The PDK used here is ASAP7 with modified .lib files: the timing, capacitance and power values were changed, while the .lef, .gds and wire RC files are unchanged. All results below are for the modified .lib, and differ from what the original PDK gives.

<file path="config.mk">
export PLATFORM = asap7
export DESIGN_NAME = bcd_countdown_timer_flat
export DESIGN_NICKNAME = d
export VERILOG_FILES = /design/src/rtl/bcd_countdown_timer_pkg.sv /design/src/rtl/bcd_countdown_timer_if.sv /design/src/rtl/bcd_countdown_timer_bcd_down_digit.sv /design/src/rtl/bcd_countdown_timer.sv /design/src/flat_wrapper.sv
export SDC_FILE = /design/constraint.sdc
export NUM_CORES = 1
export LEC_CHECK = 0
export ABC_AREA = 1
export BUFFER_PORTS_ARGS = -buffer_cell BUFx2_ASAP7_75t_R
export CAP_MARGIN = 20
export CORE_AREA = 1 1 9.5 13
export CORNER = TC
export CTS_CLUSTER_DIAMETER = 50
export DETAILED_ROUTE_END_ITERATION = 10
export DIE_AREA = 0 0 10.5 14
export PLACE_DENSITY_LB_ADDON = 0.2
export REMOVE_ABC_BUFFERS = 1
export SETUP_SLACK_MARGIN = 40.0
export SYNTH_ARGS = -nofsm -noshare
export SYNTH_HDL_FRONTEND = slang
export SYNTH_SLANG_ARGS = --single-unit
export TC_NLDM_LIB_FILES = /design/modified/asap7sc7p5t_AO_RVT_TT_nldm_211120.lib /design/modified/asap7sc7p5t_INVBUF_RVT_TT_nldm_220122.lib /design/modified/asap7sc7p5t_OA_RVT_TT_nldm_211120.lib /design/modified/asap7sc7p5t_SIMPLE_RVT_TT_nldm_211120.lib /design/modified/asap7sc7p5t_SEQ_RVT_TT_nldm_220123.lib
</file>
<file path="constraint.sdc">
# times in ps, capacitances in fF
create_clock -name clk -period 160 [get_ports clk]
set_clock_uncertainty 10 [all_clocks]
set_input_delay 8 -clock clk [delete_from_list [all_inputs] [get_ports clk]]
set_output_delay 8 -clock clk [all_outputs]
set_load 3 [all_outputs]
</file>
<file path="src/rtl/bcd_countdown_timer_pkg.sv">
// Shared types and constants for the BCD countdown timer: FSM states and
// per-digit wrap values used by the borrow chain.
package timer_pkg;

    typedef enum logic [1:0] {
        IDLE  = 2'd0,
        RUN   = 2'd1,
        PAUSE = 2'd2,
        DONE  = 2'd3
    } timer_state_t;

    localparam int BCD_MAX_UNITS    = 9;
    localparam int BCD_MAX_TENS_SEC = 5;

    // Keypad codes above 9 are not decimal digits and must not enter the register.
    function automatic logic bcd_valid(input logic [3:0] d);
        return d <= 4'd9;
    endfunction

endpackage

</file>
<file path="src/rtl/bcd_countdown_timer_if.sv">
// Keypad/controller side bundle of the countdown timer: entry and control
// strobes towards the timer, digits and status back.
interface bcd_countdown_timer_if #(
    parameter int MIN_DIGITS = 1
);
    localparam int DW = 4 * (MIN_DIGITS + 2);

    logic          load;
    logic [3:0]    bcd_input;
    logic          start;
    logic          pause;
    logic          cancel;
    logic [DW-1:0] bcd_output;
    logic          running;
    logic          paused;
    logic          zero;
    logic          done;

    modport master (
        output load, bcd_input, start, pause, cancel,
        input  bcd_output, running, paused, zero, done
    );

    modport slave (
        input  load, bcd_input, start, pause, cancel,
        output bcd_output, running, paused, zero, done
    );

endinterface

</file>
<file path="src/rtl/bcd_countdown_timer_bcd_down_digit.sv">
// One BCD down-counting digit: parallel load has priority over decrement,
// and a decrement from 0 wraps to MAX while raising borrow_out.
module bcd_down_digit #(
    parameter int MAX = 9
) (
    input  logic       clk,
    input  logic       clear,
    input  logic       dec_en,
    input  logic       load_en,
    input  logic [3:0] load_val,
    output logic [3:0] digit,
    output logic       borrow_out,
    output logic       is_zero
);

    localparam logic [3:0] MAX_V = 4'(MAX);

    logic [3:0] digit_reg;

    always_ff @(posedge clk) begin
        if (clear) begin
            digit_reg <= 4'd0;
        end else if (load_en) begin
            digit_reg <= load_val;
        end else if (dec_en) begin
            digit_reg <= (digit_reg == 4'd0) ? MAX_V : digit_reg - 4'd1;
        end
    end

    assign digit      = digit_reg;
    assign is_zero    = (digit_reg == 4'd0);
    assign borrow_out = is_zero && dec_en;

endmodule

</file>
<file path="src/rtl/bcd_countdown_timer.sv">
// Microwave BCD countdown timer: keypad shift-in entry, run/pause control,
// built-in one-second prescaler and a one-cycle done pulse at 00:00.
module bcd_countdown_timer
    import timer_pkg::*;
#(
    parameter int MIN_DIGITS = 1,
    parameter int TICK_DIV   = 50_000_000
) (
    input  logic               clk,
    input  logic               clear,
    bcd_countdown_timer_if.slave bus
);

    localparam int ND = MIN_DIGITS + 2;
    localparam int DW = 4 * ND;
    localparam int PW = $clog2(TICK_DIV);
    localparam logic [PW-1:0] PRESC_LAST = PW'(TICK_DIV - 1);

    timer_state_t  state_reg;
    logic [PW-1:0] presc_reg;
    logic          running_reg;
    logic          paused_reg;
    logic          done_reg;

    logic [ND-1:0][3:0] digits;
    logic [ND-1:0]      dig_zero;
    logic [ND-1:0]      borrow;
    logic [DW-1:0]      digits_flat;

    logic zero;
    logic entry_state;
    logic tick;
    logic tick_dec;
    logic terminal;
    logic floor_hit;
    logic pause_act;
    logic start_act;
    logic load_act;
    logic digit_load;
    logic load_zero;

    // Resolve the strobes in priority order: cancel > pause > start > load.
    always_comb begin
        zero        = &dig_zero;
        entry_state = (state_reg == IDLE) || (state_reg == DONE);
        tick        = (state_reg == RUN) && (presc_reg == PRESC_LAST);
        tick_dec    = tick && !bus.cancel;
        terminal    = (digits[0] == 4'd1) && (&dig_zero[ND-1:1]);
        floor_hit   = borrow[ND-1];
        pause_act   = !bus.cancel && bus.pause && (state_reg == RUN);
        start_act   = !bus.cancel && !pause_act && bus.start &&
                      ((entry_state && !zero) || (state_reg == PAUSE));
        load_act    = !bus.cancel && !start_act && bus.load && entry_state &&
                      bcd_valid(bus.bcd_input);
        // A borrow out of the top digit means the register was already zero:
        // reload zeros instead of wrapping to 99:59.
        load_zero   = bus.cancel || floor_hit;
        digit_load  = load_zero || load_act;
    end

    for (genvar gi = 0; gi < ND; gi++) begin : g_digit
        localparam int DMAX = (gi == 1) ? BCD_MAX_TENS_SEC : BCD_MAX_UNITS;

        logic [3:0] shift_in;
        logic       dec_in;

        if (gi == 0) begin : g_lsd
            assign shift_in = bus.bcd_input;
            assign dec_in   = tick_dec;
        end else begin : g_upper
            assign shift_in = digits[gi-1];
            assign dec_in   = borrow[gi-1];
        end

        bcd_down_digit #(
            .MAX(DMAX)
        ) u_digit (
            .clk       (clk),
            .clear     (clear),
            .dec_en    (dec_in),
            .load_en   (digit_load),
            .load_val  (load_zero ? 4'd0 : shift_in),
            .digit     (digits[gi]),
            .borrow_out(borrow[gi]),
            .is_zero   (dig_zero[gi])
        );
    end

    always_ff @(posedge clk) begin
        if (clear) begin
            state_reg   <= IDLE;
            presc_reg   <= '0;
            running_reg <= 1'b0;
            paused_reg  <= 1'b0;
            done_reg    <= 1'b0;
        end else begin
            done_reg <= 1'b0;
            if (bus.cancel) begin
                state_reg   <= IDLE;
                presc_reg   <= '0;
                running_reg <= 1'b0;
                paused_reg  <= 1'b0;
            end else begin
                case (state_reg)
                    IDLE, DONE: begin
                        if (start_act) begin
                            state_reg   <= RUN;
                            presc_reg   <= '0;
                            running_reg <= 1'b1;
                            paused_reg  <= 1'b0;
                        end else if (load_act) begin
                            state_reg <= IDLE;
                        end
                    end
                    RUN: begin
                        // The prescaler advances on every RUN cycle, including
                        // the one in which pause is sampled.
                        presc_reg <= tick ? '0 : presc_reg + PW'(1);
                        if (tick && terminal) begin
                            state_reg   <= DONE;
                            running_reg <= 1'b0;
                            done_reg    <= 1'b1;
                        end else if (pause_act) begin
                            state_reg   <= PAUSE;
                            running_reg <= 1'b0;
                            paused_reg  <= 1'b1;
                        end
                    end
                    PAUSE: begin
                        if (start_act) begin
                            state_reg   <= RUN;
                            running_reg <= 1'b1;
                            paused_reg  <= 1'b0;
                        end
                    end
                    default: begin
                        state_reg   <= IDLE;
                        running_reg <= 1'b0;
                        paused_reg  <= 1'b0;
                    end
                endcase
            end
        end
    end

    assign digits_flat    = digits;
    assign bus.bcd_output = digits_flat;
    assign bus.running    = running_reg;
    assign bus.paused     = paused_reg;
    assign bus.zero       = zero;
    assign bus.done       = done_reg;

endmodule

</file>
<file path="src/flat_wrapper.sv">
// flat-port wrapper written by rule: the top's interface ports become plain ports
module bcd_countdown_timer_flat import timer_pkg::*;
#(
    parameter int MIN_DIGITS = 1,
    parameter int TICK_DIV   = 50_000_000
)
  (clk, clear, bus_load, bus_bcd_input, bus_start, bus_pause, bus_cancel, bus_bcd_output, bus_running, bus_paused, bus_zero, bus_done);
  bcd_countdown_timer_if #(.MIN_DIGITS(MIN_DIGITS)) bus_i ();
  input  logic clk;
  input  logic clear;
  input wire logic [$bits(bus_i.load)-1:0] bus_load;
  input wire logic [$bits(bus_i.bcd_input)-1:0] bus_bcd_input;
  input wire logic [$bits(bus_i.start)-1:0] bus_start;
  input wire logic [$bits(bus_i.pause)-1:0] bus_pause;
  input wire logic [$bits(bus_i.cancel)-1:0] bus_cancel;
  output wire logic [$bits(bus_i.bcd_output)-1:0] bus_bcd_output;
  output wire logic [$bits(bus_i.running)-1:0] bus_running;
  output wire logic [$bits(bus_i.paused)-1:0] bus_paused;
  output wire logic [$bits(bus_i.zero)-1:0] bus_zero;
  output wire logic [$bits(bus_i.done)-1:0] bus_done;
  assign bus_i.load = bus_load;
  assign bus_i.bcd_input = bus_bcd_input;
  assign bus_i.start = bus_start;
  assign bus_i.pause = bus_pause;
  assign bus_i.cancel = bus_cancel;
  assign bus_bcd_output = bus_i.bcd_output;
  assign bus_running = bus_i.running;
  assign bus_paused = bus_i.paused;
  assign bus_zero = bus_i.zero;
  assign bus_done = bus_i.done;
  bcd_countdown_timer #(.MIN_DIGITS(MIN_DIGITS), .TICK_DIV(TICK_DIV)) u_core (.clk(clk), .clear(clear), .bus(bus_i));
endmodule
</file>
<file path="asap7_excerpts/config.mk">
# From asap7/config.mk (excerpt)
# A value set with ?= is a default, which the design's own settings replace.
export DONT_USE_CELLS          = *x1p*_ASAP7* *xp*_ASAP7*
export DONT_USE_CELLS          += SDF* ICG*
export IO_PLACER_H             ?= M4
export IO_PLACER_V             ?= M5
export PLACE_DENSITY ?= 0.60
export MIN_ROUTING_LAYER       ?= M2
export MIN_CLK_ROUTING_LAYER   ?= M4
export MAX_ROUTING_LAYER       ?= M7
</file>
<file path="asap7_excerpts/tech.lef">
# From asap7/lef/asap7_tech_1x_201209.lef (excerpt)
LAYER M2
  TYPE ROUTING ;
  DIRECTION HORIZONTAL ;
  WIDTH 0.018 ;
  PITCH 0.045 0.036 ;
END M2
LAYER M3
  TYPE ROUTING ;
  DIRECTION VERTICAL ;
  PITCH 0.036 ;
  WIDTH 0.018 ;
END M3
LAYER M4
  TYPE ROUTING ;
  DIRECTION HORIZONTAL ;
  PITCH 0.048 ;
  WIDTH 0.024 ;
END M4
LAYER M5
  TYPE ROUTING ;
  DIRECTION VERTICAL ;
  PITCH 0.048 ;
  WIDTH 0.024 ;
END M5
LAYER M6
  TYPE ROUTING ;
  DIRECTION HORIZONTAL ;
  PITCH 0.064 ;
  WIDTH 0.032 ;
END M6
LAYER M7
  TYPE ROUTING ;
  DIRECTION VERTICAL ;
  PITCH 0.064 ;
  WIDTH 0.032 ;
  TYPE ROUTING ;
  DIRECTION VERTICAL ;
END M7
# From asap7/lef/asap7sc7p5t_28_R_1x_220121a.lef (excerpt)
SITE asap7sc7p5t
  CLASS CORE ;
  SIZE 0.054 BY 0.270 ;
END asap7sc7p5t
</file>
<file path="asap7_excerpts/setRC.tcl">
# From asap7/setRC.tcl (excerpt)
# kohm/um and fF/um, for estimates until the routed wires are extracted.
set_layer_rc -layer M2 -resistance 4.62311E-02 -capacitance 1.84542E-01
set_layer_rc -layer M3 -resistance 3.63251E-02 -capacitance 1.53955E-01
set_layer_rc -layer M4 -resistance 2.03083E-02 -capacitance 1.89434E-01
set_layer_rc -layer M5 -resistance 1.93005E-02 -capacitance 1.71593E-01
set_layer_rc -layer M6 -resistance 1.18619E-02 -capacitance 1.76146E-01
set_layer_rc -layer M7 -resistance 1.25311E-02 -capacitance 1.47030E-01
set_wire_rc -signal -resistance 3.23151E-02 -capacitance 1.73323E-01
set_wire_rc -clock -resistance 5.13971E-02 -capacitance 1.44549E-01
</file>
<file path="asap7_excerpts/modified/cells.lib">
/* Modified .lib (not the original ASAP7 values) */
/* An excerpt, not the whole library; the values are the modified ones that the flow read. It holds,
   for a selection of cell families, the type with the most total area after synthesis (run 1). Some
   cells of the worst setup path after synthesis (run 1) are included. Some of that path's arcs have
   their delay table, with only the index points near the path's slews and loads. Further tables are
   examples, with their first few index points only. All files have the units and conditions of the
   first. Other cells, attributes and tables are omitted. */
/* /design/modified/asap7sc7p5t_AO_RVT_TT_nldm_211120.lib (modified) */
library (asap7sc7p5t_AO_RVT_TT_nldm_211120) {
  delay_model : table_lookup;
  capacitive_load_unit (1,ff);
  leakage_power_unit : "1pW";
  time_unit : "1ps";
  voltage_unit : "1V";
  nom_voltage : 0.7;
  lu_table_template (delay_template_7x7_x1) {
    variable_1 : input_net_transition;
    variable_2 : total_output_net_capacitance;
  }
  cell (AO21x1_ASAP7_75t_R) {
    area : 0.08748;
    leakage_power () {
      value : 146.813;
    }
    pin (Y) {
      direction : output;
      function : "(A1 * A2) + (B)";
      max_capacitance : 46.08;
      timing () {
        related_pin : "A1";
        timing_sense : positive_unate;
        timing_type : combinational;
        cell_rise (delay_template_7x7_x1) {
          index_1 ("5, 10");
          index_2 ("0.72, 1.44");
          values ( \
            "15.3139, 18.3197", \
            "16.3315, 19.3358" \
          );
        }
      }
    }
    pin (A1) {
      direction : input;
      capacitance : 0.472621;
    }
    pin (A2) {
      direction : input;
      capacitance : 0.484517;
    }
    pin (B) {
      direction : input;
      capacitance : 0.485126;
    }
  }
}
/* /design/modified/asap7sc7p5t_INVBUF_RVT_TT_nldm_220122.lib (modified) */
library (asap7sc7p5t_INVBUF_RVT_TT_nldm_211120) {
  lu_table_template (delay_template_7x7_x1) {
    variable_1 : input_net_transition;
    variable_2 : total_output_net_capacitance;
  }
  cell (BUFx2_ASAP7_75t_R) {
    area : 0.0729;
    leakage_power () {
      value : 147.34;
    }
    pin (Y) {
      direction : output;
      function : "A";
      max_capacitance : 92.16;
      timing () {
        related_pin : "A";
        timing_sense : positive_unate;
        timing_type : combinational;
        cell_rise (delay_template_7x7_x1) {
          index_1 ("5, 10, 20");
          index_2 ("1.44, 2.88");
          values ( \
            "10.1121, 12.0919", \
            "11.1735, 13.1117", \
            "13.1025, 15.0538" \
          );
        }
      }
    }
    pin (A) {
      direction : input;
      capacitance : 0.539622;
    }
  }
  cell (INVx1_ASAP7_75t_R) {
    area : 0.04374;
    leakage_power () {
      value : 51.6704;
    }
    pin (Y) {
      direction : output;
      function : "!A";
      max_capacitance : 46.08;
    }
    pin (A) {
      direction : input;
      capacitance : 0.52074;
    }
  }
  cell (INVx3_ASAP7_75t_R) {
    area : 0.0729;
    pin (Y) {
      direction : output;
      function : "!A";
      max_capacitance : 92.16;
      timing () {
        related_pin : "A";
        timing_sense : negative_unate;
        timing_type : combinational;
        cell_rise (delay_template_7x7_x1) {
          index_1 ("20, 40");
          index_2 ("1.44, 2.88, 5.76, 11.52");
          values ( \
            "8.67433, 11.2257, 15.2109, 21.9698", \
            "11.5443, 15.2034, 20.6519, 28.7481" \
          );
        }
      }
    }
    pin (A) {
      direction : input;
      capacitance : 1.48416;
    }
  }
}
/* /design/modified/asap7sc7p5t_OA_RVT_TT_nldm_211120.lib (modified) */
library (asap7sc7p5t_OA_RVT_TT_nldm_211120) {
  lu_table_template (delay_template_7x7_x1) {
    variable_1 : input_net_transition;
    variable_2 : total_output_net_capacitance;
  }
  power_lut_template (power_template_7x7_x1) {
    variable_1 : input_transition_time;
    variable_2 : total_output_net_capacitance;
  }
  cell (OAI21x1_ASAP7_75t_R) {
    area : 0.11664;
    leakage_power () {
      value : 133.081;
    }
    pin (Y) {
      direction : output;
      function : "(!A1 * !A2) + (!B)";
      max_capacitance : 46.08;
      timing () {
        related_pin : "A2";
        timing_sense : negative_unate;
        timing_type : combinational;
        cell_rise (delay_template_7x7_x1) {
          index_1 ("5, 10, 20");
          index_2 ("5.76, 11.52");
          values ( \
            "20.9662, 36.5716", \
            "21.9572, 37.5591", \
            "23.8351, 39.4132" \
          );
        }
      }
      internal_power () {
        related_pin : "B";
        when : "(!A1 * A2)";
        rise_power (power_template_7x7_x1) {
          index_1 ("5, 10, 20");
          index_2 ("0.72, 1.44");
          values ( \
            "0.278813, 0.281808", \
            "0.270692, 0.276115", \
            "0.267163, 0.268748" \
          );
        }
      }
    }
    pin (A1) {
      direction : input;
      capacitance : 0.845424;
    }
    pin (A2) {
      direction : input;
      capacitance : 0.723898;
    }
    pin (B) {
      direction : input;
      capacitance : 0.950524;
    }
  }
}
/* /design/modified/asap7sc7p5t_SIMPLE_RVT_TT_nldm_211120.lib (modified) */
library (asap7sc7p5t_SIMPLE_RVT_TT_nldm_211120) {
  lu_table_template (delay_template_7x7_x1) {
    variable_1 : input_net_transition;
    variable_2 : total_output_net_capacitance;
  }
  power_lut_template (power_template_7x7_x1) {
    variable_1 : input_transition_time;
    variable_2 : total_output_net_capacitance;
  }
  cell (AND2x2_ASAP7_75t_R) {
    area : 0.08748;
    leakage_power () {
      value : 130.314;
    }
    pin (Y) {
      direction : output;
      function : "(A * B)";
      max_capacitance : 92.16;
    }
    pin (A) {
      direction : input;
      capacitance : 0.376994;
    }
    pin (B) {
      direction : input;
      capacitance : 0.410531;
    }
  }
  cell (AND3x2_ASAP7_75t_R) {
    area : 0.10206;
    pin (Y) {
      direction : output;
      function : "(A * B * C)";
      max_capacitance : 92.16;
      timing () {
        related_pin : "B";
        timing_sense : positive_unate;
        timing_type : combinational;
        cell_rise (delay_template_7x7_x1) {
          index_1 ("5, 10, 20");
          index_2 ("1.44, 2.88");
          values ( \
            "22.3232, 25.701", \
            "23.2476, 26.6324", \
            "25.1046, 28.475" \
          );
        }
      }
    }
    pin (A) {
      direction : input;
      capacitance : 0.460557;
    }
    pin (B) {
      direction : input;
      capacitance : 0.429628;
    }
    pin (C) {
      direction : input;
      capacitance : 0.455609;
    }
  }
  cell (NAND2x1_ASAP7_75t_R) {
    area : 0.08748;
    leakage_power () {
      value : 100.359;
    }
    pin (Y) {
      direction : output;
      function : "(!A) + (!B)";
      max_capacitance : 46.08;
    }
    pin (A) {
      direction : input;
      capacitance : 1.109;
    }
    pin (B) {
      direction : input;
      capacitance : 1.10917;
    }
  }
  cell (NAND2x2_ASAP7_75t_R) {
    area : 0.1458;
    pin (Y) {
      direction : output;
      function : "(!A) + (!B)";
      max_capacitance : 92.16;
      timing () {
        related_pin : "B";
        timing_sense : negative_unate;
        timing_type : combinational;
        cell_fall (delay_template_7x7_x1) {
          index_1 ("5, 10, 20");
          index_2 ("2.88, 5.76");
          values ( \
            "5.73186, 8.4487", \
            "6.80498, 9.54336", \
            "8.62849, 11.6228" \
          );
        }
      }
    }
    pin (A) {
      direction : input;
      capacitance : 2.1527;
    }
    pin (B) {
      direction : input;
      capacitance : 2.28426;
    }
  }
  cell (NOR2x1_ASAP7_75t_R) {
    area : 0.08748;
    leakage_power () {
      value : 59.9058;
    }
    pin (Y) {
      direction : output;
      function : "(!A * !B)";
      max_capacitance : 46.08;
      timing () {
        related_pin : "B";
        timing_sense : negative_unate;
        timing_type : combinational;
        cell_fall (delay_template_7x7_x1) {
          index_1 ("10, 20");
          index_2 ("0.72, 1.44");
          values ( \
            "6.34262, 8.07919", \
            "8.17747, 10.3839" \
          );
        }
      }
      internal_power () {
        related_pin : "B";
        rise_power (power_template_7x7_x1) {
          index_1 ("5, 10");
          index_2 ("0.72, 1.44, 2.88");
          values ( \
            "0.132287, 0.13488, 0.136743", \
            "0.128093, 0.132082, 0.133189" \
          );
        }
      }
    }
    pin (A) {
      direction : input;
      capacitance : 0.791074;
    }
    pin (B) {
      direction : input;
      capacitance : 0.803572;
    }
  }
  cell (OR3x1_ASAP7_75t_R) {
    area : 0.08748;
    leakage_power () {
      value : 58.284;
    }
    pin (Y) {
      direction : output;
      function : "(A) + (B) + (C)";
      max_capacitance : 46.08;
      timing () {
        related_pin : "A";
        timing_sense : positive_unate;
        timing_type : combinational;
        cell_rise (delay_template_7x7_x1) {
          index_1 ("5, 10");
          index_2 ("0.72, 1.44");
          values ( \
            "7.58368, 9.32805", \
            "8.53883, 10.2799" \
          );
        }
      }
    }
    pin (A) {
      direction : input;
      capacitance : 0.461377;
    }
    pin (B) {
      direction : input;
      capacitance : 0.431388;
    }
    pin (C) {
      direction : input;
      capacitance : 0.431611;
    }
  }
  cell (XOR2x2_ASAP7_75t_R) {
    area : 0.16038;
    leakage_power () {
      value : 174.685;
    }
    pin (Y) {
      direction : output;
      function : "(A * !B) + (!A * B)";
      max_capacitance : 92.16;
      timing () {
        related_pin : "A";
        timing_sense : positive_unate;
        timing_type : combinational;
        when : "!B";
        cell_rise (delay_template_7x7_x1) {
          index_1 ("5, 10, 20");
          index_2 ("1.44, 2.88, 5.76");
          values ( \
            "12.9905, 15.1936, 18.9694", \
            "13.6708, 15.8724, 19.6481", \
            "14.9322, 17.1235, 20.8861" \
          );
        }
      }
    }
    pin (A) {
      direction : input;
      capacitance : 0.837962;
    }
    pin (B) {
      direction : input;
      capacitance : 0.884548;
    }
  }
}
/* /design/modified/asap7sc7p5t_SEQ_RVT_TT_nldm_220123.lib (modified) */
library (asap7sc7p5t_SEQ_RVT_TT_nldm_220123) {
  lu_table_template (delay_template_7x7) {
    variable_1 : input_net_transition;
    variable_2 : total_output_net_capacitance;
  }
  power_lut_template (passive_power_template_7x1) {
    variable_1 : input_transition_time;
  }
  cell (DFFHQNx1_ASAP7_75t_R) {
    area : 0.2916;
    leakage_power () {
      value : 248.116;
    }
    pin (QN) {
      direction : output;
      function : "IQN";
      max_capacitance : 46.08;
      timing () {
        related_pin : "CLK";
        timing_sense : non_unate;
        timing_type : rising_edge;
        cell_rise (delay_template_7x7) {
          index_1 ("5, 10, 20");
          index_2 ("1.44, 2.88, 5.76");
          values ( \
            "32.0903, 37.0108, 45.2615", \
            "33.1636, 38.0852, 46.3348", \
            "35.1846, 40.1057, 48.356" \
          );
        }
      }
    }
    pin (CLK) {
      direction : input;
      capacitance : 0.460494;
      internal_power () {
        when : "(!D * !QN)";
        fall_power (passive_power_template_7x1) {
          index_1 ("5, 10, 20");
          values ( \
            "0.499238, 0.496252, 0.49112" \
          );
        }
      }
    }
    pin (D) {
      direction : input;
      capacitance : 0.542057;
    }
    ff (IQN,IQNN) {
      clocked_on : "CLK";
      next_state : "!D";
    }
  }
}
</file>
Results with the modified .lib:
== The excerpt's cells in the synthesized netlist (run 1) ==
Instances and area
  DFFHQNx1: number 43, area of all instances 12.539 um^2
  NOR2x1: number 71, area of all instances 6.211 um^2
  OAI21x1: number 47, area of all instances 5.482 um^2
  NAND2x1: number 62, area of all instances 5.424 um^2
  INVx1: number 65, area of all instances 2.843 um^2
  OR3x1: number 16, area of all instances 1.400 um^2
  AO21x1: number 15, area of all instances 1.312 um^2
  AND2x2: number 12, area of all instances 1.050 um^2
  NAND2x2: number 7, area of all instances 1.021 um^2
  BUFx2: number 8, area of all instances 0.583 um^2
  XOR2x2: number 3, area of all instances 0.481 um^2
  AND3x2: number 3, area of all instances 0.306 um^2
  INVx3: number 2, area of all instances 0.146 um^2
  other types (18): number 82, area of all instances 9.929 um^2
  all cells: number 436, area of all instances 48.726 um^2

== Slew, load and delay along the worst setup path after synthesis (run 1) ==
OpenSTA, ideal clock, no wires.
Launch
  kind: register to register
  clock arrival at the launching flip-flop: 0.0 ps
Arc by arc
  DFFHQNx1: arc CLK to QN, transitions rise to rise, input slew 0.0 ps, load capacitance 3.25 fF, cell delay 37.0 ps, output arrival 37.0 ps
  INVx4: arc A to Y, transitions rise to fall, input slew 24.9 ps, load capacitance 7.23 fF, cell delay 13.9 ps, output arrival 50.9 ps
  NOR2x2: arc A to Y, transitions fall to rise, input slew 15.8 ps, load capacitance 2.80 fF, cell delay 10.7 ps, output arrival 61.5 ps
  NAND2x2: arc B to Y, transitions rise to fall, input slew 12.4 ps, load capacitance 4.25 fF, cell delay 8.6 ps, output arrival 70.1 ps
  NOR3x2: arc B to Y, transitions fall to rise, input slew 13.0 ps, load capacitance 1.53 fF, cell delay 9.8 ps, output arrival 79.9 ps
  NOR2x1: arc B to Y, transitions rise to fall, input slew 10.9 ps, load capacitance 1.24 fF, cell delay 7.8 ps, output arrival 87.7 ps
  OAI21x1: arc A2 to Y, transitions fall to rise, input slew 9.9 ps, load capacitance 6.12 fF, cell delay 22.9 ps, output arrival 110.6 ps
  OAI21x1: arc A1 to Y, transitions rise to fall, input slew 42.0 ps, load capacitance 3.87 fF, cell delay 17.4 ps, output arrival 127.9 ps
  INVx3: arc A to Y, transitions fall to rise, input slew 22.2 ps, load capacitance 4.30 fF, cell delay 13.7 ps, output arrival 141.7 ps
  AND3x2: arc B to Y, transitions rise to rise, input slew 16.1 ps, load capacitance 0.54 fF, cell delay 22.3 ps, output arrival 163.9 ps
At the end point
  arrival: 163.9 ps
  required time: 139.2 ps
  slack: -24.7 ps

Results with the modified .lib:
==> impl_metrics.csv, run 1 <==
group,metric,value,unit
status,outcome,"finished, violations left",
status,violations,"negative setup slack",
yosys,avgSynthCellArea,0.112,um^2
yosys,synth_top_flop_cell,"DFFHQNx1",
global_route,grtUsageTotal,9.18,%
critical_path,cp-start-kind,"register",
yosys,yosysUniqueCellTypes,31,
place,io_buffers,25,
floorplan,num_rows,44,
sta,post-route-period-util,113,%
critical_path,path_delay_family,"simple AND/OR/NAND/NOR gates",
power,ir_worst_vdd,3.07,mV
critical_path,crit_top_cell,"NOR2x2",
route,drt_wl_total,1110,um
sta,fmax,5540,MHz
clock_tree,clock_sinks,43,
critical_path,path_max_fanout,5,
yosys,async_flop_share,0,%
floorplan,die_area,147,um^2
sta,hold_viol,0,
clock_tree,cts-root-buf,"BUFx4",
yosys,syn_area,48.7,um^2
flow_run,drv_cap,0,
route,vias,4129,
route,viasPerCell,5.86,
sta,maxSlewHeadroom,88.8,%
worst_hold_path,holdPathEnd,"u_core.g_digit[0].u_digit.digit[1]",
clock_tree,cts_tree,"done",
clock_tree,clk_latency,34,ps
yosys,yosys.area.top_type,"DFFHQNx1",
critical_path,endpoint_kind,"register",
layout,multi_input_area,33.5,um^2
critical_path,r2r_start,"u_core.g_digit[2].u_digit.digit[2]",
route,wl_m4,60,um
yosys,netlist_instances,436,
critical_path,crit_buf_inv,0,
route,drtIter0Drc,18,
place,placed_cell_area,60.6,um^2
place,hpwl,822,um
yosys,synth_warnings,1,
layout,area_growth,45.7,%
layout,largest_reg_flops,26,
yosys,ys_seq_area_share,25.7,%
sta,totalNegativeSetupSlack,-530,ps
route,wl_m2,344,um
worst_hold_path,min_from,"bus_bcd_input[1]",
sta,holdWs,0.0799,ps
place,pre_cts_ws,-21.8,ps
global_route,grt_pass1_vias,4060,
layout,antenna_cells,0,
critical_path,r2r_slack,-20,ps
sta,slew_violations,0,
critical_path,critPathRequiredTime,182,ps
clock_tree,cts_htree_levels,2,
layout,nets,628,
floorplan,die_w,10.5,um
place,gp_routability_congestion,0.571,
yosys,ys_ff_latch,43,
route,dr.pass1.iters,4,
critical_path,crit_type,"register to register",
clock_tree,clockBufferDepth,2,
global_route,grt_pass1_wl,1740,um
yosys,synth_most_common_cell,"NOR2x1",
clock_tree,cts_made_buffers,5,
yosys,yosysTopAreaCellShare,25.7,%
route,routedWlPerCell,1.58,um
floorplan,start_util,48.7,%
floorplan,die_height,14,um
critical_path,reg2reg_depth,10,
critical_path,cpPeakStageDelay,38,ps
sta,worstMarginPinSlew,35.8,ps
worst_hold_path,hold_class,"input port to register",
sta,setup_slack,-20.4,ps
critical_path,setup.worst_path.start,"u_core.g_digit[2].u_digit.digit[2]",
route,antenna_left,0,
layout,drive_gt1_share,48.1,%
layout,fillers,517,
global_route,grt_overflow,0,
global_route,grt_max_degree,13,
critical_path,r2r-end,"u_core.g_digit[2].u_digit.digit[0]",
floorplan,num_io_pins,26,
yosys,synth.area.top_cells,"DFFHQNx1 (26%), NOR2x1 (13%), OAI21x1 (11%)",
layout,final_area,71.0,um^2
power,p_leak,0.0794,uW
sta,period_needed,180,ps
sta,setup_viol,43,
sta,rsz0062_at_grt,"yes",
power,power_density,9340,nW/um^2
critical_path,crit_path_cell_trace,"NAND2x1 -> NOR2x2 -> NAND2x2 -> NOR3x2 -> OAI21x1 -> NOR2x2 -> NOR2x2 -> OAI21x1 -> OAI21x1 -> NOR2x2",
worst_hold_path,holdPathStages,5,
power,power.total,663,uW
yosys,yosys-top-cells-count,"NOR2x1 (71), INVx1 (65), NAND2x1 (62)",
layout,final-seq-area,12.5,um^2
floorplan,core,100,um^2
route,m3WireLength,688,um
critical_path,cp.arrival,202,ps
clock_tree,clkTransAtPathRegs,16,ps
route,drc,0,
critical_path,slowest_stage,"DFFHQNx1",
## cell families (layout without fill, tap and decap cells)
kind of cell | count (synthesis) | in the layout | synth area share (%)
compound gates | 88 | 88 | 20.3
buf+inv | 87 | 267 | 9.31
flops | 43 | 43 | 25.7
xor+xnor | 4 | 4 | 1.32
simple gates | 214 | 215 | 43.4
## worst reg2reg max path, stage by stage (launching register included)
cell	delay, ps
DFFHQNx1	38
NAND2x1	14
NOR2x2	12
NAND2x2	11
NOR3x2	10
OAI21x1	14
NOR2x2	14
NOR2x2	17
OAI21x1	17
OAI21x1	14
NOR2x2	8
## placed cells by master (no fill, tap or decap)
cell type  count
AND3x2         3
XNOR2x2        1
OR2x6          2
AND3x1         4
NAND2x2       15
AOI21x1        8
OAI22x1        2
BUFx3        130
INVx1         50
AOI22x1        5
INVx3          5
BUFx6f        32
AND2x2         8
INVx2         11
AND2x4         6
BUFx2         25
XOR2x2         3
NOR2x1        58
OA21x2        11
INVx4          8
DFFHQNx1      43
NOR3x1         5
BUFx4f         1
BUFx4          5
NAND3x1        3
OR2x2          4
OR3x1         16
NOR3x2         3
OAI21x1       47
NOR2x2        24
OR4x1          9
NAND2x1       54
AND4x1         1
AO21x1        15
## worst max-delay path by stage
stage / to / slack (ps) / cells past startpoint
5_1_grt: u_core.g_digit[2].u_digit.digit[0] / -26 / 10
3_5_place_dp: u_core.presc_reg[15] / -22 / 10
3_3_place_gp: u_core.presc_reg[15] / -17 / 10
2_1_floorplan: u_core.presc_reg[17] / -83 / 8
6_report: u_core.g_digit[2].u_digit.digit[0] / -20 / 10
4_1_cts: u_core.g_digit[2].u_digit.digit[1] / -17 / 11
## stage by stage
step	utilization (%)	instances
2_1_floorplan	-	422
3_3_place_gp	60.5	631
3_5_place_dp	60.5	631
4_1_cts	67.0	679
5_1_grt	70.9	705
6_report	70.9	705
## final cells by class
class                      instances  share of cell area (%)
sequential                        43                    17.7
tap                               88                    3.61
inverter                          73                    5.42
clock buffer                       5                   0.719
timing repair buffer             188                    25.3
clock inverter                     1                  0.0616
multi-input combinational        307                    47.2
## what timing repair did
item | in CTS | in global routing
gates resized for setup | 65 | 45
pin swaps | 34 | 28
cloned | 2 | 0
endpoints found under the hold margin | 13 | 0
hold buffers | 13 | 0
endpoints found under the setup margin | 56 | 55
setup buffers | 27 | 26
## report_power, final
group	switching [uW]	leakage, uW	internal, uW	total [uW]
combinational	140	0.0685	93.3	234
sequential	7.21	0.0102	287	295
clock	101	0.000670	33.6	135
total	249	0.0794	414	663
## routing by layer
layer	track usage, %	part of all wire [%]
M7	0	0
M6	0	0
M5	2.26	1.9
M4	1.92	5.4
M3	23.7	62
M2	15.5	31
(Power assumes the default switching activity.)
==> run 2, diff against run 1 <==
Settings changed: SKIP_CTS_REPAIR_TIMING set to 1.
Results with the modified .lib:
==> run 2 against run 1 <==
Net effect:
- the flow still finishes with violations (negative setup slack)
- first-iteration DRC count up 61%
- routed wire length decreased by 7.2%
- combinational power decreased by 7%
- clock-buffer cell count unchanged
- critical path depth is the same
- via count is 4.7% lower
- sequential share of layout area rose by 0.82 points
- clock power barely moved
==> impl_metrics.csv, run 2 (synthesis results as in run 1) <==
group,metric,value,unit
power,ir_worst_vdd,3.06,mV
layout,antenna_cells,0,
critical_path,crit_type,"register to register",
layout,largest_reg_flops,26,
route,wl_m2,336,um
route,wl_m4,48,um
route,m3WireLength,627,um
place,placed_cell_area,60.6,um^2
clock_tree,cts_made_buffers,5,
layout,nets,603,
critical_path,cp.arrival,194,ps
sta,totalNegativeSetupSlack,-477,ps
layout,final_cell_mix,"BUFx3 (115), NAND2x1 (59), NOR2x1 (58)",
global_route,grt_max_degree,15,
place,pre_cts_ws,-21.8,ps
critical_path,cp-start-kind,"register",
floorplan,die_w,10.5,um
sta,fmax,5630,MHz
global_route,grt_overflow,0,
route,antenna_left,0,
layout,drive_gt1_share,44.9,%
sta,maxSlewHeadroom,88.5,%
status,outcome,"finished, violations left",
layout,final_area,67.9,um^2
layout,area_growth,39.3,%
sta,slew_violations,0,
clock_tree,clock_sinks,43,
route,routedWlPerCell,1.52,um
sta,period_needed,178,ps
power,power.total,645,uW
global_route,grt_pass1_wl,1610,um
sta,holdWs,0.394,ps
place,hpwl,822,um
floorplan,core,100,um^2
route,drtIter0Drc,29,
route,viasPerCell,5.79,
clock_tree,clockBufferDepth,2,
sta,hold_viol,0,
floorplan,start_util,48.7,%
sta,post-route-period-util,111,%
clock_tree,clkTransAtPathRegs,15,ps
floorplan,num_rows,44,
critical_path,critPathRequiredTime,176,ps
power,power_density,9510,nW/um^2
route,drc,0,
route,dr.pass1.iters,4,
global_route,grtUsageTotal,8.46,%
place,io_buffers,25,
route,top_layer_used,"M5",
clock_tree,clk_latency,33,ps
route,drt_wl_total,1030,um
critical_path,endpoint_kind,"register",
layout,final_common_cell,"BUFx3",
clock_tree,cts_htree_levels,2,
sta,setup_viol,42,
clock_tree,cts-root-buf,"BUFx4",
clock_tree,cts_tree,"done",
sta,setup_slack,-17.8,ps
global_route,grt_pass1_vias,3798,
status,violations,"negative setup slack",
floorplan,num_io_pins,26,
place,gp_routability_congestion,0.571,
worst_hold_path,hold_class,"input port to register",
sta,worstMarginPinSlew,36.7,ps
power,p_leak,0.0725,uW
critical_path,path_max_fanout,7,
floorplan,die_height,14,um
flow_run,drv_cap,0,
sta,rsz0062_at_grt,"yes",
floorplan,die_area,147,um^2
route,vias,3935,
==> run 2: cell count changes in the layout (fill, tap and decap cells not counted), moves of 5 or more <==
| cell | before | now |
|---|---|---|
| NAND2x1 | 54 | 59 |
| BUFx3 | 130 | 115 |
| NAND2x2 | 15 | 10 |
| BUFx6f | 32 | 23 |
==> run 2: power by group <==
part | internal [uW] | switching [uW] | leakage [uW] | total [uW]
Sequential | 288 | 7.37 | 0.0102 | 295
Clock | 33.5 | 99.4 | 0.000670 | 133
Combinational | 84.4 | 133 | 0.0616 | 217
Total | 406 | 239 | 0.0725 | 645
==> run 2: critical path, stage by stage (launching register included) <==
cell and delay, ps:
DFFHQNx1 37, NAND2x1 13, NOR2x2 11, NAND2x2 11, NOR3x2 10, NOR2x2 8, OAI21x1 14, BUFx6f 15
OR3x1 17, XNOR2x2 15, NOR2x1 6
==> run 2: worst paths after layout <==
path | from | end | slack [ps] | cells past startpoint
worst max-delay path | u_core.g_digit[2].u_digit.digit[2] | u_core.presc_reg[15] | -18 | 10
worst min register to register | u_core.bus.paused | u_core.bus.paused | 25 | 1
worst min-delay path | bus_bcd_input[1] | u_core.g_digit[0].u_digit.digit[1] | 0.4 | 5
worst max register to register | u_core.g_digit[2].u_digit.digit[2] | u_core.presc_reg[15] | -18 | 10
==> run 2: area by class of cell <==
type	count	area (um^2)
well taps	88	2.57
fillers	544	32.2
multi-input cells	307	33.2
inverters	73	3.79
clock buffers	5	0.510
repair buffers	163	15.2
flip-flops and latches	43	12.5
clock inverters	1	0.0437
==> run 2: per-stage QoR <==
step	instances	utilization, %
finish	680	67.8
global route	680	67.8
CTS	637	61.1
detailed placement	631	60.5
global placement	631	60.5
floorplan	422	-
==> run 2: routing by layer <==
metal	vias to the layer above	global-route usage (%)
M7	-	0
M3	114	21.1
M4	26	2.01
M5	0	2.18
M1	1679	-
M2	2116	14.8
M6	0	0
==> run 3, diff against run 2 <==
Settings changed: PLACE_DENSITY set to 0.71, PLACE_DENSITY_LB_ADDON 0.2 to unset, SETUP_SLACK_MARGIN 40.0 to 2.0, SKIP_LAST_GASP set to 1.
Results with the modified .lib:
==> run 3 against run 2 <==
Net effect:
- the flow still finishes with violations (negative setup slack)
- clock power is 14% higher
- maximum frequency decreased by 0.64%
- final cell count shrank 1.5%
- critical path type unchanged
- largest cell class unchanged
- largest power group unchanged
- highest routed layer unchanged
==> impl_metrics.csv, run 3 (synthesis results as in run 1) <==
group,metric,value,unit
status,outcome,"finished, violations left",
status,violations,"negative setup slack",
place,dp_cells,628,
critical_path,reg2reg_depth,10,
sta,slew_violations,0,
sta,post-route-period-util,112,%
critical_path,path_max_fanout,12,
sta,hold_viol,0,
sta,maxSlewHeadroom,81.1,%
power,pwr-share-comb,30.4,%
place,hpwl,810,um
floorplan,start_util,48.7,%
route,routedWlPerCell,1.54,um
sta,rsz0062_at_grt,"yes",
power,seq_power_share,46.0,%
layout,drive_gt1_share,42.3,%
worst_hold_path,min_from,"bus_bcd_input[1]",
global_route,grt_max_degree,18,
flow_run,drv_cap,0,
critical_path,r2r_slack,-19,ps
layout,nets,592,
layout,largest_reg_flops,26,
floorplan,die_height,14,um
clock_tree,clockBufferDepth,2,
route,drc,0,
sta,totalNegativeSetupSlack,-496,ps
sta,holdWs,1.13,ps
layout,area_growth,34.5,%
floorplan,die_area,147,um^2
route,vias,3949,
power,p_leak,0.0676,uW
route,drtIter0Drc,14,
sta,worstMarginPinSlew,60.5,ps
clock_tree,clkTransAtPathRegs,15,ps
power,pwr-share-clk,23.7,%
worst_hold_path,holdPathEnd,"u_core.g_digit[0].u_digit.digit[1]",
critical_path,crit_type,"register to register",
critical_path,setup.worst_path.start,"u_core.g_digit[1].u_digit.digit[0]",
route,antenna_left,0,
sta,fmax,5590,MHz
global_route,grt_pass1_wl,1600,um
route,dr.pass1.iters,2,
critical_path,critPathRequiredTime,177,ps
clock_tree,cts_tree,"done",
clock_tree,clk_latency,34,ps
clock_tree,cts_made_buffers,5,
power,p_sw,236,uW
critical_path,endpoint_kind,"register",
critical_path,r2r_start,"u_core.g_digit[1].u_digit.digit[0]",
critical_path,cp.arrival,196,ps
layout,final_core_util,65.5,%
power,power_density,9780,nW/um^2
global_route,grt_overflow,0,
power,ir_worst_vdd,2.91,mV
critical_path,r2r-end,"u_core.presc_reg[10]",
clock_tree,cts_htree_levels,2,
layout,final_common_cell,"BUFx3",
power,sw_frac_of_total,36.9,%
layout,layoutNonFillerInstCount,670,
sta,period_needed,179,ps
clock_tree,clock_sinks,43,
power,p_int,405,uW
sta,setup_slack,-18.9,ps
floorplan,core,100,um^2
layout,final_cell_mix,"BUFx3 (105), NOR2x1 (64), INVx1 (59)",
global_route,grtUsageTotal,8.43,%
floorplan,num_rows,44,
clock_tree,cts-root-buf,"BUFx4",
layout,antenna_cells,0,
floorplan,num_io_pins,26,
critical_path,cp-start-kind,"register",
place,gp_routability_congestion,0.564,
global_route,grt_pass1_vias,3760,
layout,final-seq-area,12.5,um^2
worst_hold_path,hold_class,"input port to register",
sta,setup_viol,38,
route,drt_wl_total,1030,um
floorplan,die_w,10.5,um
layout,multi_input_area,32.8,um^2
worst_hold_path,holdPathStages,5,
route,viasPerCell,5.89,
place,io_buffers,25,
layout,fillers,524,
-- run 3: through the flow --
stage / power [uW] / cell area (um^2) / setup slack, ps
finish: 641 / 65.6 / -18.9
global route: 661 / 65.6 / -23.6
CTS: 620 / 61.1 / -23.9
detailed placement: 476 / 60.4 / -23.8
global placement: 474 / 60.4 / -18.4
floorplan: 425 / 47.6 / -82.5
-- run 3: metal layers --
metal / wire, um / track usage, % / up-vias / share of wire [%]
M1: - / - / 1658 / -
M3: 623 / 21.3 / 144 / 60
M5: 19 / 2.04 / 0 / 1.8
M2: 332 / 14.7 / 2127 / 32
M7: 0 / 0 / - / 0
M6: 0 / 0 / 0 / 0
M4: 59 / 1.81 / 20 / 5.7
-- run 3: power by group through the flow --
| stage | Combinational (uW) | Sequential [uW] | Clock [uW] |
|---|---|---|---|
| 6_report | 195 | 295 | 152 |
| 5_1_grt | 205 | 295 | 162 |
| 4_1_cts | 174 | 295 | 151 |
| 3_5_place_dp | 173 | 303 | 0 |
| 3_3_place_gp | 171 | 303 | 0 |
| 2_1_floorplan | 120 | 304 | 0 |
-- run 3: layout make-up --
cell class | instances | share of cell area, %
clock buffers | 6 | 1.05
clock inverters | 1 | 0.111
flip-flops and latches | 43 | 19.1
well taps | 88 | 3.91
multi-input cells | 307 | 50.1
inverters | 73 | 5.29
repair buffers | 152 | 20.4
-- run 3: how the worst max path moves through the flow --
stage,endpoint,slack (ps),cells after the start
after floorplan,u_core.presc_reg[17],-83,8
after global placement,u_core.g_digit[2].u_digit.digit[1],-18,10
after detailed placement,u_core.presc_reg[15],-24,10
after CTS,u_core.g_digit[2].u_digit.digit[1],-24,10
after global routing,u_core.presc_reg[14],-24,12
final,u_core.presc_reg[10],-19,10
-- run 3: critical path: stages, from the launching register on --
cell,delay [ps]
DFFHQNx1,44
NAND2x2,9
NOR2x2,10
NAND2x2,8
NOR3x2,9
NOR2x2,8
OAI21x1,14
BUFx6f,14
BUFx6f,11
AO21x1,16
AND2x2,15
